--- config.mk ---
export PLATFORM = asap7
export DESIGN_NAME = pkt_dispatch_sched
export DESIGN_NICKNAME = d
export VERILOG_FILES = /design/src/rtl/pkt_dispatch_sched.sv
export SDC_FILE = /design/constraint.sdc
export NUM_CORES = 1
export LEC_CHECK = 0
export ABC_AREA = 1
export BUFFER_PORTS_ARGS = -buffer_cell BUFx2_ASAP7_75t_R
export CORE_MARGIN = 2
export CORE_UTILIZATION = 45
export CORNER = BC
export CTS_CLUSTER_DIAMETER = 8
export DETAILED_ROUTE_END_ITERATION = 8
export PLACE_DENSITY = 0.89
export SYNTH_ARGS = -nofsm -noshare
export SYNTH_HDL_FRONTEND = slang
export SYNTH_SLANG_ARGS = --single-unit
--- constraint.sdc ---
# times in ps, capacitances in fF
create_clock -name clock_i -period 610 [get_ports clock_i]
set_input_delay 152.5 -clock clock_i [delete_from_list [all_inputs] [get_ports clock_i]]
set_output_delay 152.5 -clock clock_i [all_outputs]
set_load 1 [all_outputs]
--- src/rtl/pkt_dispatch_sched.sv ---
// Packet dispatch scheduler: round-robin credit grant, channel stamping, tag push.
// Define PKT_DISPATCH_ERRCNT_EN to count dropped orphan beats on err_count_o.
module pkt_dispatch_sched #(
  parameter int NCOUNT  = 4,
  parameter int CREDITS = 1,
  parameter int TAGW    = 8
) (
  input  logic              clock_i,
  input  logic              reset_n_i,
  input  logic [63:0]       in_data_i,
  input  logic              in_valid_i,
  input  logic              in_sop_i,
  input  logic              in_eop_i,
  output logic              in_ready_o,
  output logic [63:0]       out_data_o,
  output logic              out_valid_o,
  output logic              out_sop_o,
  output logic              out_eop_o,
  output logic [5:0]        out_channel_o,
  input  logic              out_ready_i,
  output logic [TAGW-1:0]   tag_data_o,
  output logic              tag_valid_o,
  input  logic              tag_ready_i,
  input  logic [NCOUNT-1:0] done_i,
  output logic [15:0]       err_count_o
);

  localparam int PW = (NCOUNT > 1) ? $clog2(NCOUNT) : 1;

  typedef enum logic [1:0] {
    IDLE,
    PICK,
    STREAM
  } state_e;

  state_e          state_q;
  logic [2:0]      cred_q [NCOUNT];
  logic [2:0]      cred_d [NCOUNT];
  logic [PW-1:0]   ptr_q;
  logic [PW-1:0]   gidx;
  logic            gfound;
  logic            grant;
  logic [5:0]      chan_q;
  logic            live_q;
  logic            idle;
  logic            stream;
  logic            drop;

  assign idle   = (state_q == IDLE);
  assign stream = (state_q == STREAM);
  // live_q keeps in_ready low while reset is held or just released
  assign drop   = idle & live_q & in_valid_i & ~in_sop_i;

  always_comb begin
    int c;
    logic [PW-1:0] ci;
    c      = 0;
    ci     = '0;
    gfound = 1'b0;
    gidx   = '0;
    for (int k = 1; k <= NCOUNT; k++) begin
      c = int'(ptr_q) + k;
      if (c >= NCOUNT) c = c - NCOUNT;
      ci = PW'(c);
      if (!gfound && cred_q[ci] != 3'd0) begin
        gfound = 1'b1;
        gidx   = ci;
      end
    end
  end

  assign grant = (state_q == PICK) & gfound & tag_ready_i;

  always_comb begin
    logic g;
    g = 1'b0;
    for (int i = 0; i < NCOUNT; i++) begin
      cred_d[i] = cred_q[i];
      g = grant && (gidx == PW'(i));
      if (g && !done_i[i])
        cred_d[i] = cred_q[i] - 3'd1;
      else if (!g && done_i[i] && cred_q[i] < 3'(CREDITS))
        cred_d[i] = cred_q[i] + 3'd1;
    end
  end

  always_ff @(posedge clock_i or negedge reset_n_i) begin
    if (!reset_n_i) begin
      state_q <= IDLE;
      ptr_q   <= PW'(NCOUNT - 1);
      chan_q  <= '0;
      live_q  <= 1'b0;
      for (int i = 0; i < NCOUNT; i++)
        cred_q[i] <= 3'(CREDITS);
    end else begin
      live_q <= 1'b1;
      for (int i = 0; i < NCOUNT; i++)
        cred_q[i] <= cred_d[i];
      unique case (state_q)
        IDLE: begin
          if (in_valid_i && in_sop_i)
            state_q <= PICK;
        end
        PICK: begin
          if (grant) begin
            ptr_q   <= gidx;
            chan_q  <= 6'(gidx);
            state_q <= STREAM;
          end
        end
        STREAM: begin
          if (in_valid_i && out_ready_i && in_eop_i)
            state_q <= IDLE;
        end
        default: state_q <= IDLE;
      endcase
    end
  end

  assign in_ready_o    = stream ? out_ready_i : drop;
  assign out_data_o    = in_data_i;
  assign out_valid_o   = stream & in_valid_i;
  assign out_sop_o     = stream & in_valid_i & in_sop_i;
  assign out_eop_o     = stream & in_valid_i & in_eop_i;
  assign out_channel_o = chan_q;
  assign tag_valid_o   = grant;
  assign tag_data_o    = grant ? TAGW'(gidx) : '0;

`ifdef PKT_DISPATCH_ERRCNT_EN
  logic [15:0] err_q;

  always_ff @(posedge clock_i or negedge reset_n_i) begin
    if (!reset_n_i)
      err_q <= '0;
    else if (drop && err_q != 16'hFFFF)
      err_q <= err_q + 16'd1;
  end

  assign err_count_o = err_q;
`else
  assign err_count_o = '0;
`endif

endmodule

==> flow_results.org, run 1 <==
** Clocking
- Number of buffers inserted to repair setup after CTS :: 0
- Number of buffers on the longest clock path :: 2
- Number of cells upsized or downsized after cts :: 0
- Number of buffers added by the clock tree synthesis step :: 3
- In this run the number of H-tree levels came out at 1.
- Insertion delay of the later-clocked pin in the worst-skew pair :: 35 ps
- Clock Root Buffer :: BUFx2
- Clock tree from TritonCTS :: built
- In this run, post-CTS hold repair placed 0 buffers.
- Number of clock sinks :: 19
- After clock tree synthesis, the clock-pin slew on the worst setup and hold paths is 27 ps.

** Die
- Std-Cell Core Area :: 59.2 µm²
- Vertical die dimension :: 11.9 µm
- Die Footprint :: 142 µm²
- Row count :: 28
- Overall die width :: 11.9 µm
- Starting utilization of the core area :: 47.7%
- Number of ports placed on the die boundary :: 174

** Timing
- Final Hold Vio Count :: 0
- The max-slew violation count was 0.
- Setup repair after global routing left no endpoint under its margin.
- Remaining max-slew budget at the tightest pin :: 74.7%
- Skew final :: 3.95 ps
- Based on the critical path, the design can be clocked at up to 2210 MHz.
- Of the available clock period, the critical path in the final layout requires 74.2%.
- Setup violators final :: 0
- Slew @ Worst Pin :: 81.1 ps
- Sum of negative setup slack :: 0 ps
- The clock period could shrink to 453 ps.

** Detailed routing
- Mean number of vias per cell :: 5.88
- M3 wirelength from detailed routing :: 219 µm
- Via count :: 1658
- The first TritonRoute pass finished after 2 iterations.
- In the routed design, unresolved DRC markers number 0.
- Detailed routing placed a total of 65 µm of wire on M4.
- Summed over all layers, the routed wires come to 480 µm.
- Antenna-violating nets left :: 0
- In this run, the number of DRC markers left after iteration 0 of detailed routing was 34.
- Wl on M2 :: 160 µm
- Wire length per cell :: 1.70 µm

** Cells and area
- Multi-input combinational cell area :: 12.9 µm²
- For this run, the number of standard cells in the final layout without fillers is 282.
- The filler cells instantiated in the layout total 324.
- From synthesis to final layout, the design area changed by -4.65%.
- Leaving out fill and tap cells, the most frequent cell in the layout is TIELOx1.
- The final layout contains 302 nets.
- The number of antenna diodes in the final layout is 0.
- Most used cells in the layout excluding fill and tap cells :: TIELOx1, INVx1, BUFx2, OAI21x1, TIEHIx1
- Cells with a size suffix above 1 make up 24.3% of the layout.
- Register Area :: 7.20 µm²

** Worst setup path
- The critical path in this run is classified as flip-flop to output port.
- STA puts the critical path data arrival time at 300 ps.
- Cell-by-cell trace of the critical path :: INVx2 > OAI21x1 > AOI21x1 > NOR2x2 > NAND2x2 > NOR2x2 > NAND2x2 > NAND2x2 > INVx4 > NOR2x2 > BUFx2
- Largest stage delay on the critical path :: 77 ps
- Worst R2R Path Depth :: 12
- On the critical path, the stage with the largest delay is an instance of DFFASRHQNx1.
- Crit. End Element :: output port
- Startpoint type of the worst setup path :: flip-flop
- Register-to-Register Setup Slack :: 319 ps
- Capture instance of the worst register-to-register path :: cred_q[5]
- Required @ worst endpoint :: 458 ps
- Of all nets on the critical path, the largest fanout is 8.
- The startpoint identified for the worst register-to-register timing path is ptr_q[0].

** Power
- Static leakage power :: 12.8 nW
- Worst-case vdd ir drop :: 3.48 mV
- After layout, the design draws a total of 0.000463 W.
- Ratio of total power to cell area :: 17200 mW/mm²

** GRT
- Gr ovfl total :: 0
- The first global-routing pass estimated 752 µm of wire.
- Via count of the first global-routing pass :: 1532
- Total global-route track usage :: 4.15%
- Entering global routing, the biggest net connects 20 pins.

** Place
- Detailed Place HPWL :: 417 µm
- Port-buffer cells :: 19
- Last weighted congestion value of the routability-driven placer :: 0.535
- Cell count after placement :: 278

** Outcome
- Result of the run :: finished, final reports clean

** Min path
- Hold/Removal Path Class :: flip-flop to flip-flop
- Min-Delay Startpoint :: cred_q[4]
- For hold timing, the worst endpoint is cred_q[4].
- Counting instances, the worst hold path has a depth of 1.

** Synth
- FF+latch count, synth :: 19
- The netlist uses 24 different library cells.
- Synthesis produced a netlist whose cell count is 250.
- For this run, the number of Yosys warnings is 1.
- Area of the mapped netlist :: 28.2 µm²
- Dividing the synthesized area by the synthesized cell count gives 0.113 µm².
- Summing the sequential cell areas from Yosys gives 25.5% of the chip area.

** Job
- Max capacitance violation total :: 0
-- stage by stage --
step / worst slack [ps] / cell area [µm²] / util [%] / hold WS, ps
floorplan: 251 / 30.1 / - / 40.6
global placement: 205 / 26.4 / 44.7 / 41.5
detailed placement: 200 / 26.4 / 44.7 / 42.6
CTS: 157 / 26.9 / 45.4 / 43.1
global route: 144 / 26.9 / 45.4 / 44.0
finish: 157 / 26.9 / 45.4 / 42.8
-- flip-flops by register name, summed over array words and instances (netlist names) --
signal         cells
live_q             1
out_channel_o      2
state_q            2
ptr_q              2
cred_q            12
-- power breakdown --
group / switching, W / internal, W / total, W
combinational: 0.000207 / 0.000124 / 0.000331
clock: 0.0000157 / 0.0000178 / 0.0000335
sequential: 0.0000256 / 0.0000734 / 0.0000990
total: 0.000248 / 0.000215 / 0.000463
-- cell usage after synthesis --
cell type | number | area share, %
NAND2x1 | 16 | 5.0
AND2x2 | 5 | 1.6
AND3x1 | 1 | 0.31
OR3x1 | 6 | 1.9
BUFx2 | 90 | 23
OA21x2 | 1 | 0.36
INVx4 | 1 | 0.31
NOR2x1 | 8 | 2.5
INVx1 | 23 | 3.6
NAND2x2 | 5 | 2.6
AOI21x1 | 13 | 5.4
XOR2x1 | 2 | 1.2
INVx2 | 3 | 0.62
BUFx6f | 1 | 0.52
XNOR2x2 | 7 | 4.0
TIELOx1 | 1 | 0.16
NOR2x2 | 6 | 3.1
AO32x1 | 2 | 0.83
XOR2x2 | 4 | 2.3
DFFASRHQNx1 | 19 | 26
OAI21x1 | 20 | 8.3
NAND3x1 | 8 | 4.5
AO21x1 | 7 | 2.2
TIEHIx1 | 1 | 0.16
-- how the worst max path moves through the flow --
stage	from	end	slack, ps	cells past startpoint
floorplan	tag_ready_i	tag_data_o[1]	251	4
global placement	ptr_q[0]	tag_data_o[1]	205	11
detailed placement	ptr_q[0]	tag_data_o[1]	200	11
CTS	ptr_q[0]	tag_data_o[1]	157	11
global route	ptr_q[0]	tag_data_o[1]	144	11
finish	ptr_q[0]	tag_data_o[1]	157	11
-- worst max-delay path: cells and delay by family, from the launching register on --
family                 cells  cell delay [ps]
and+or+nand+nor            6               86
DFF                        1               77
buffers and inverters      3               59
AOI/OAI and AO/OA          2               38
-- per-layer routing --
metal  GRT usage [%]  up-vias  part of all wire, %
M1                 -      594                    -
M2              8.25      815                   33
M3              8.08       94                   46
M4              2.21      123                   14
M5              1.24       32                  6.3
M6             0.759        0                 0.83
M7                 0        -                    0
-- kinds of logic after synthesis --
kind of cell	share of synthesized area (%)
other	0.310
DFF	25.5
xor gates and xnor gates	7.49
buffers and inverters	28.3
AOI/OAI and AO/OA	17.0
and+or+nand+nor	21.4
-- layout make-up --
cell class	count	share of cell area (%)
clock buffer	4	1.68
inverter	27	4.72
multi-input combinational	111	48.1
sequential	19	26.8
tap	56	6.07
tie	46	7.48
timing repair buffer	19	5.15
Note: power is estimated with default switching activity, not from simulation.
==> inputs of run 2 (changes only) <==
--- a/config.mk
+++ b/config.mk
@@ -8,11 +8,11 @@
 export ABC_AREA = 1
 export BUFFER_PORTS_ARGS = -buffer_cell BUFx2_ASAP7_75t_R
 export CORE_MARGIN = 2
-export CORE_UTILIZATION = 45
+export CORE_UTILIZATION = 38
 export CORNER = BC
 export CTS_CLUSTER_DIAMETER = 8
 export DETAILED_ROUTE_END_ITERATION = 8
-export PLACE_DENSITY = 0.89
+export PLACE_DENSITY = 0.81
 export SYNTH_ARGS = -nofsm -noshare
 export SYNTH_HDL_FRONTEND = slang
 export SYNTH_SLANG_ARGS = --single-unit
==> constraint.sdc (replaced) <==
# times in ps, capacitances in fF
create_clock -name clock_i -period 390 [get_ports clock_i]
set_input_delay 97.5 -clock clock_i [delete_from_list [all_inputs] [get_ports clock_i]]
set_output_delay 97.5 -clock clock_i [all_outputs]
set_load 1 [all_outputs]
==> run 2 against run 1 <==
Die area up 12%. Design area up 1.0%. Sequential power up 52%. Critical path depth unchanged. First-iteration DRC count down 50%.
==> flow_results.org, run 2 (synthesis gave the netlist of run 1 again) <==
** Worst setup path
- Signal arrival time at the worst endpoint :: 273 ps
- Crit Path Class :: flip-flop to output port
- The critical path runs through a total of 11 cells.
- The worst register-to-register path begins at ptr_q[0].
- On the worst path, the slowest cell contributes a delay of 60 ps.
- The number of buffers and inverters on the critical path is 3.
- Required @ worst endpoint :: 293 ps
- The critical path goes through INVx2 > OAI21x1 > AOI21x1 > NOR2x2 > NAND2x2 > NOR2x2 > NAND2x2 > NAND2x2 > INVx4 > NOR2x2 > BUFx2.
- Startpoint type of the worst setup path :: flip-flop
- The endpoint identified for the worst register-to-register timing path is cred_q[5].
- Slowest cell on the critical path :: DFFASRHQNx1
- For flop-to-flop paths, the worst setup slack is 123 ps.
- Family with the most delay on the worst path :: simple AND/OR/NAND/NOR gates
- STA classifies the critical path endpoint as an output port.
- Counting cells, the worst reg-to-reg path comes to 12.
- Maximum fanout along the worst path :: 7

** Timing
- Skew final :: 2.55 ps
- Fmax :: 2700 MHz
- Sum of negative setup slack :: 0 ps
- The number of hold violations in the final report came to 0.
- The max-slew violation count was 0.
- At the pin with the least slew margin, the transition time is 72.8 ps.
- Setup violations remaining at the end of the flow were counted as 0.
- Setup repair after global routing left no endpoint under its margin.
- After layout, the minimum clock period comes to 371 ps.
- The worst path uses 95.1% of the clock period.
- After layout, the worst setup slack is 19.0 ps.
- The worst pin sits at a relative slew slack of 77.2%.

** Power
- The worst-case IR drop observed on VDD is 4.85 mV.
- Ratio of total power to cell area :: 26300 mW/mm²
- Static leakage power :: 12.8 nW

** Detailed routing
- DRC violation count after routing :: 0
- Initial DRC count :: 17
- Antenna-violating nets left :: 0
- Before antenna repair, the detailed router went through 2 iterations.
- Sum of routed wire length over all layers :: 478 µm
- Across all layers, the routed design uses 1664 vias.
- Wire length per cell :: 1.64 µm
- Using the TritonRoute via totals, the vias-per-cell ratio works out to 5.72.

** Clocking
- Insertion delay of the later-clocked pin in the worst-skew pair :: 33 ps
- The number of clock buffers added by TritonCTS is 3.
- Number of buffers on the longest clock path :: 2
- TritonCTS built the clock tree.
- CTS built an H-tree with a depth of 1.
- Post-cts hold buffer count :: 0
- Clock-pin slew was measured on the worst setup and hold paths at 23 ps.
- Number of clock sinks :: 19
- Clock Root Buffer :: BUFx2

** Cells and area
- Of the cells placed in the final design, the portion with a size suffix greater than 1 is 25.3%.
- Most used cells in the layout excluding fill and tap cells :: TIELOx1, INVx1, BUFx2, OAI21x1, TIEHIx1
- The register with the most flip-flops in the final layout is cred_q.
- Commonest non-fill, non-tap cell in the layout :: TIELOx1
- Final layout net count :: 305
- Once layout is complete, the utilization of the core stands at 38.1%.
- Area growth from synthesis to final layout :: -3.67%
- Flip-flop count of the largest register, all copies and words added :: 12
- Count of inserted antenna diode cells :: 0

** Die
- The die is 12.6 µm wide.
- The die covers 159 µm².
- Number of ports placed on the die boundary :: 174
- Starting utilization of the core area :: 39.5%
- The floorplan step defined a core boundary enclosing 71.4 µm².
- Row count :: 31
- Vertical die dimension :: 12.6 µm

** Job
- The tool flagged a number of max-cap violations equal to 0.

** GRT
- The first global-routing pass estimated 760 µm of wire.
- Via count of the first global-routing pass :: 1528
- For this run the aggregate overflow at the end of global routing stands at 0.
- For this run, the total global-route usage over all layers was measured as 3.59%.
- Maximum number of pins on one net before global-route repair :: 20

** Outcome
- Result of the run :: finished, final reports clean

** Place
- Detailed Place HPWL :: 423 µm
- At the end of routability-driven placement, the weighted congestion stood at 0.548.
- During placement, the flow inserted port buffers numbering 19.
- Worst slack at placement :: 48.0 ps

** Min path
- Hold/Removal Path Class :: flip-flop to flip-flop
- Terminating pin of the worst hold path :: cred_q[7]
- Along the worst hold path, the cell count comes to 1.
- Min-Delay Startpoint :: cred_q[7]
## run 2: cell types whose count changed in the layout (fill, tap and decap cells not counted)
cell / delta
BUFx3: +3
BUFx12: -1
BUFx2: +1
## run 2: area by class of cell
type,instances,area [µm²]
Fill cell,358,44.2
Multi-Input combinational cell,111,12.9
Sequential cell,19,7.20
Tie cell,46,2.01
Tap cell,62,1.81
Timing Repair Buffer,22,1.65
Inverter,27,1.27
Clock buffer,4,0.292
## run 2: how the worst max path moves through the flow
stage / startpoint / end
after floorplan: ptr_q[0] / tag_data_o[1]
after global placement: ptr_q[0] / tag_data_o[1]
after detailed placement: ptr_q[0] / tag_data_o[1]
after CTS: ptr_q[0] / tag_data_o[1]
after global routing: ptr_q[0] / tag_data_o[1]
final: ptr_q[0] / tag_data_o[1]
## run 2: metrics by stage
step	area [µm²]	total power [W]	hold WS [ps]	std cells
after floorplan	30.1	0.000649	40.6	294
after global placement	26.7	0.000674	41.7	285
after detailed placement	26.7	0.000680	42.1	285
after CTS	27.0	0.000715	42.4	289
after global routing	27.2	0.000749	43.6	291
final	27.2	0.000715	42.3	291
## run 2: per-layer routing
layer | vias up | track usage [%] | wire [µm]
M4 | 111 | 1.77 | 60
M3 | 103 | 6.36 | 204
M7 | - | 0 | 0
M5 | 32 | 1.51 | 35
M6 | 0 | 0.685 | 3
M1 | 600 | - | -
M2 | 818 | 7.61 | 173
## run 2: where the power goes
| part | switching [W] | leakage [nW] | total (W) | internal, W |
|---|---|---|---|---|
| registers | 0.0000352 | 2.13 | 0.000150 | 0.000115 |
| clock network | 0.0000218 | 0.174 | 0.0000355 | 0.0000137 |
| logic | 0.000331 | 10.5 | 0.000530 | 0.000199 |
## run 2: what timing repair did
action / 4_1_cts / 5_1_grt
setup buffers: 0 / 2
setup endpoints to repair: 0 / 1
resized for setup: 0 / 0
## run 2: worst register-to-register path, stage delays in order, from the launching register on
cell and delay (ps):
DFFASRHQNx1 60, INVx2 23, OAI21x1 19, AOI21x1 18
NOR2x2 17, NAND2x2 15, NOR2x2 13, NAND2x2 12
NAND2x2 15, INVx4 11, NOR2x2 16, AO21x1 25
NAND2x2 10
==> inputs of run 3 (changes only) <==
--- a/config.mk
+++ b/config.mk
@@ -7,12 +7,14 @@
 export LEC_CHECK = 0
 export ABC_AREA = 1
 export BUFFER_PORTS_ARGS = -buffer_cell BUFx2_ASAP7_75t_R
+export CELL_PAD_IN_SITES_DETAIL_PLACEMENT = 0
+export CELL_PAD_IN_SITES_GLOBAL_PLACEMENT = 1
 export CORE_MARGIN = 2
-export CORE_UTILIZATION = 38
+export CORE_UTILIZATION = 26
 export CORNER = BC
 export CTS_CLUSTER_DIAMETER = 8
 export DETAILED_ROUTE_END_ITERATION = 8
-export PLACE_DENSITY = 0.81
+export PLACE_DENSITY = 0.8
 export SYNTH_ARGS = -nofsm -noshare
 export SYNTH_HDL_FRONTEND = slang
 export SYNTH_SLANG_ARGS = --single-unit
==> run 3 against run 2 <==
Register-to-register slack barely moved. Global-route usage is 0.75 points lower. Cell count increased by 3.8%. Hold slack about the same. Clock skew rose by 1.1 ps. Worst setup slack lost 3.4 ps. Core utilization fell by 11 points. Design area up 0.97%. Total power is 0.38% lower.
==> flow_results.org, run 3 (synthesis gave the netlist of run 1 again) <==
** Power
- The analysis attributes to cell leakage a power of 12.8 nW.
- Power spread over the standard cell area amounts to 26000 mW/mm².
- Total power :: 0.000713 W
- Worst-case vdd ir drop :: 4.74 mV

** Cells and area
- The register with the most flip-flops in the layout has 12 of them.
- Layout filler cell count :: 503
- Count of inserted antenna diode cells :: 0
- The library cell used most frequently in the layout, excluding fill and tap cells, is TIELOx1.
- Most used cells in the layout excluding fill and tap cells :: TIELOx1, INVx1, BUFx2, OAI21x1, TIEHIx1
- Final core utilization :: 26.6%
- Register Area :: 7.20 µm²
- Relative to the synthesized area, the layout overhead comes to -2.74%.
- Final layout net count :: 304
- The post-route netlist has 25.0% of its cells at a drive strength greater than 1.
- Multi-input combinational cell area :: 12.9 µm²
- Largest reg by FF count :: cred_q

** Detailed routing
- Pre-Repair DR Iteration Count :: 5
- In this run, the number of DRC markers left after iteration 0 of detailed routing was 27.
- Mean number of vias per cell :: 5.50
- DRC violation count after routing :: 0
- The detailed router placed 1661 vias in this run.
- The detail route stage leaves a number of antenna-violating nets equal to 0.
- After detailed routing, the average wire length per cell comes to 1.63 µm.
- Sum of routed wire length over all layers :: 491 µm

** GRT
- Global routing finished with a remaining overflow of 0.
- The via count of the first global-routing pass was 1484.
- Global routing consumed, over all layers together, 2.84% of the routing resources.
- Entering global routing, the biggest net connects 20 pins.
- Global-route wire length before repair :: 766 µm

** Worst setup path
- The critical path contains buffers and inverters numbering 3 combined.
- Signal arrival time at the worst endpoint :: 277 ps
- The critical path is of the flip-flop to output port type.
- Traced cell by cell, the critical path runs through INVx2 > OAI21x1 > AOI21x1 > NOR2x2 > NAND2x2 > NOR2x2 > NAND2x2 > NAND2x2 > INVx4 > NOR2x2 > BUFx2.
- Required @ worst endpoint :: 293 ps
- On the critical path the largest part of the delay comes from simple AND/OR/NAND/NOR gates.
- On the worst path, the slowest cell contributes a delay of 62 ps.
- Slowest cell on the critical path :: DFFASRHQNx1
- STA classifies the critical path startpoint as a flip-flop.
- STA classifies the critical path endpoint as an output port.
- Of all nets on the critical path, the largest fanout is 7.

** Clocking
- After clock tree synthesis, the clock-pin slew on the worst setup and hold paths is 24 ps.
- The number of setup buffers added after CTS is 0.
- In this run the deepest clock path goes through 2 buffers.
- TritonCTS built the clock tree.
- Number of clock sinks :: 19
- Post-cts hold buffer count :: 0
- CTS built an H-tree with a depth of 1.
- Number of buffers added by the clock tree synthesis step :: 3
- Clock Root Buffer :: BUFx2
- Insertion delay of the later-clocked pin in the worst-skew pair :: 35 ps
- Once the clock tree was built, the resizer swapped 0 gates to a different size.

** Timing
- Slew @ Worst Pin :: 72.7 ps
- Setup repair after global routing missed its margin :: false
- The number of hold violations in the final report came to 0.
- Summed over all failing endpoints, the final setup total negative slack is 0 ps.
- The worst pin sits at a relative slew slack of 77.3%.
- Based on the critical path, the design can be clocked at up to 2670 MHz.
- Setup violators final :: 0
- The max-slew violation count is 0.
- Shortest period the worst path allows :: 374 ps
- Dividing the final minimum period by the clock period gives 96.0%.
- For the final database, setup skew stands at 3.68 ps.
- Post-route worst hold slack :: 42.3 ps

** Place
- Last weighted congestion value of the routability-driven placer :: 0.567
- Detailed Place HPWL :: 425 µm
- Port-buffer cells :: 19

** Min path
- Hold/Removal Path Class :: flip-flop to flip-flop

** Die
- The die is 14.4 µm wide.
- 174 I/O pins were placed.
- In this run the vertical extent of the chip is 14.4 µm.
- The initial utilization of the core area, before any placement, comes to 27.4%.
- The floorplan has 37 rows.
- Die Footprint :: 208 µm²
- Std-Cell Core Area :: 103 µm²

** Outcome
- Result of the run :: finished, final reports clean

** Job
- Across the run, the number of max-cap violations was 0.
run 3: cell types whose count changed in the layout (fill, tap and decap cells not counted):
| cell | before | now |
|---|---|---|
| BUFx3 | 3 | 2 |
run 3: worst paths after layout:
kind / to / slack (ps) / startpoint / cells past startpoint
worst max-delay path: tag_data_o[1] / 16 / ptr_q[0] / 11
worst min-delay path: cred_q[4] / 42 / cred_q[4] / 1
worst max register to register: cred_q[5] / 122 / ptr_q[0] / 12
worst min register to register: cred_q[4] / 42 / cred_q[4] / 1
max in group asynchronous: ptr_q[1] / 283 / reset_n_i / 1
min in group asynchronous: cred_q[7] / 70 / reset_n_i / 1
run 3: worst reg2reg max path: cells and delay by family (launching register included):
family	cells	stage delay, ps
compound gates	3	63
buf+inv	2	35
flops	1	62
simple gates	7	97
run 3: final cells by class:
type | count | area share (%)
tap | 74 | 7.86
inverter | 27 | 4.62
clock buffer | 4 | 1.06
multi-input combinational | 111 | 47.2
sequential | 19 | 26.2
timing repair buffer | 21 | 5.69
tie | 46 | 7.33
run 3: per-layer routing:
metal | up-vias | wire [µm] | GRT usage [%] | part of all wire, %
M1 | 598 | - | - | -
M2 | 831 | 180 | 5.97 | 37
M3 | 78 | 216 | 5.18 | 44
M4 | 130 | 60 | 1.67 | 12
M5 | 24 | 29 | 0.921 | 5.9
M6 | 0 | 3 | 0.348 | 0.61
M7 | - | 0 | 0 | 0
run 3: stage by stage:
step,worst slack (ps),area [µm²],std cells
global placement,52.5,27.1,297
CTS,8.21,27.4,301
detailed placement,50.4,27.1,297
finish,15.7,27.4,302
floorplan,92.2,30.1,294
global route,2.67,27.4,302
run 3: where the power goes:
| group | switching (W) | internal (W) | total, W |
|---|---|---|---|
| combinational | 0.000328 | 0.000197 | 0.000525 |
| clock | 0.0000232 | 0.0000137 | 0.0000369 |
| sequential | 0.0000362 | 0.000115 | 0.000151 |
| total | 0.000387 | 0.000325 | 0.000713 |
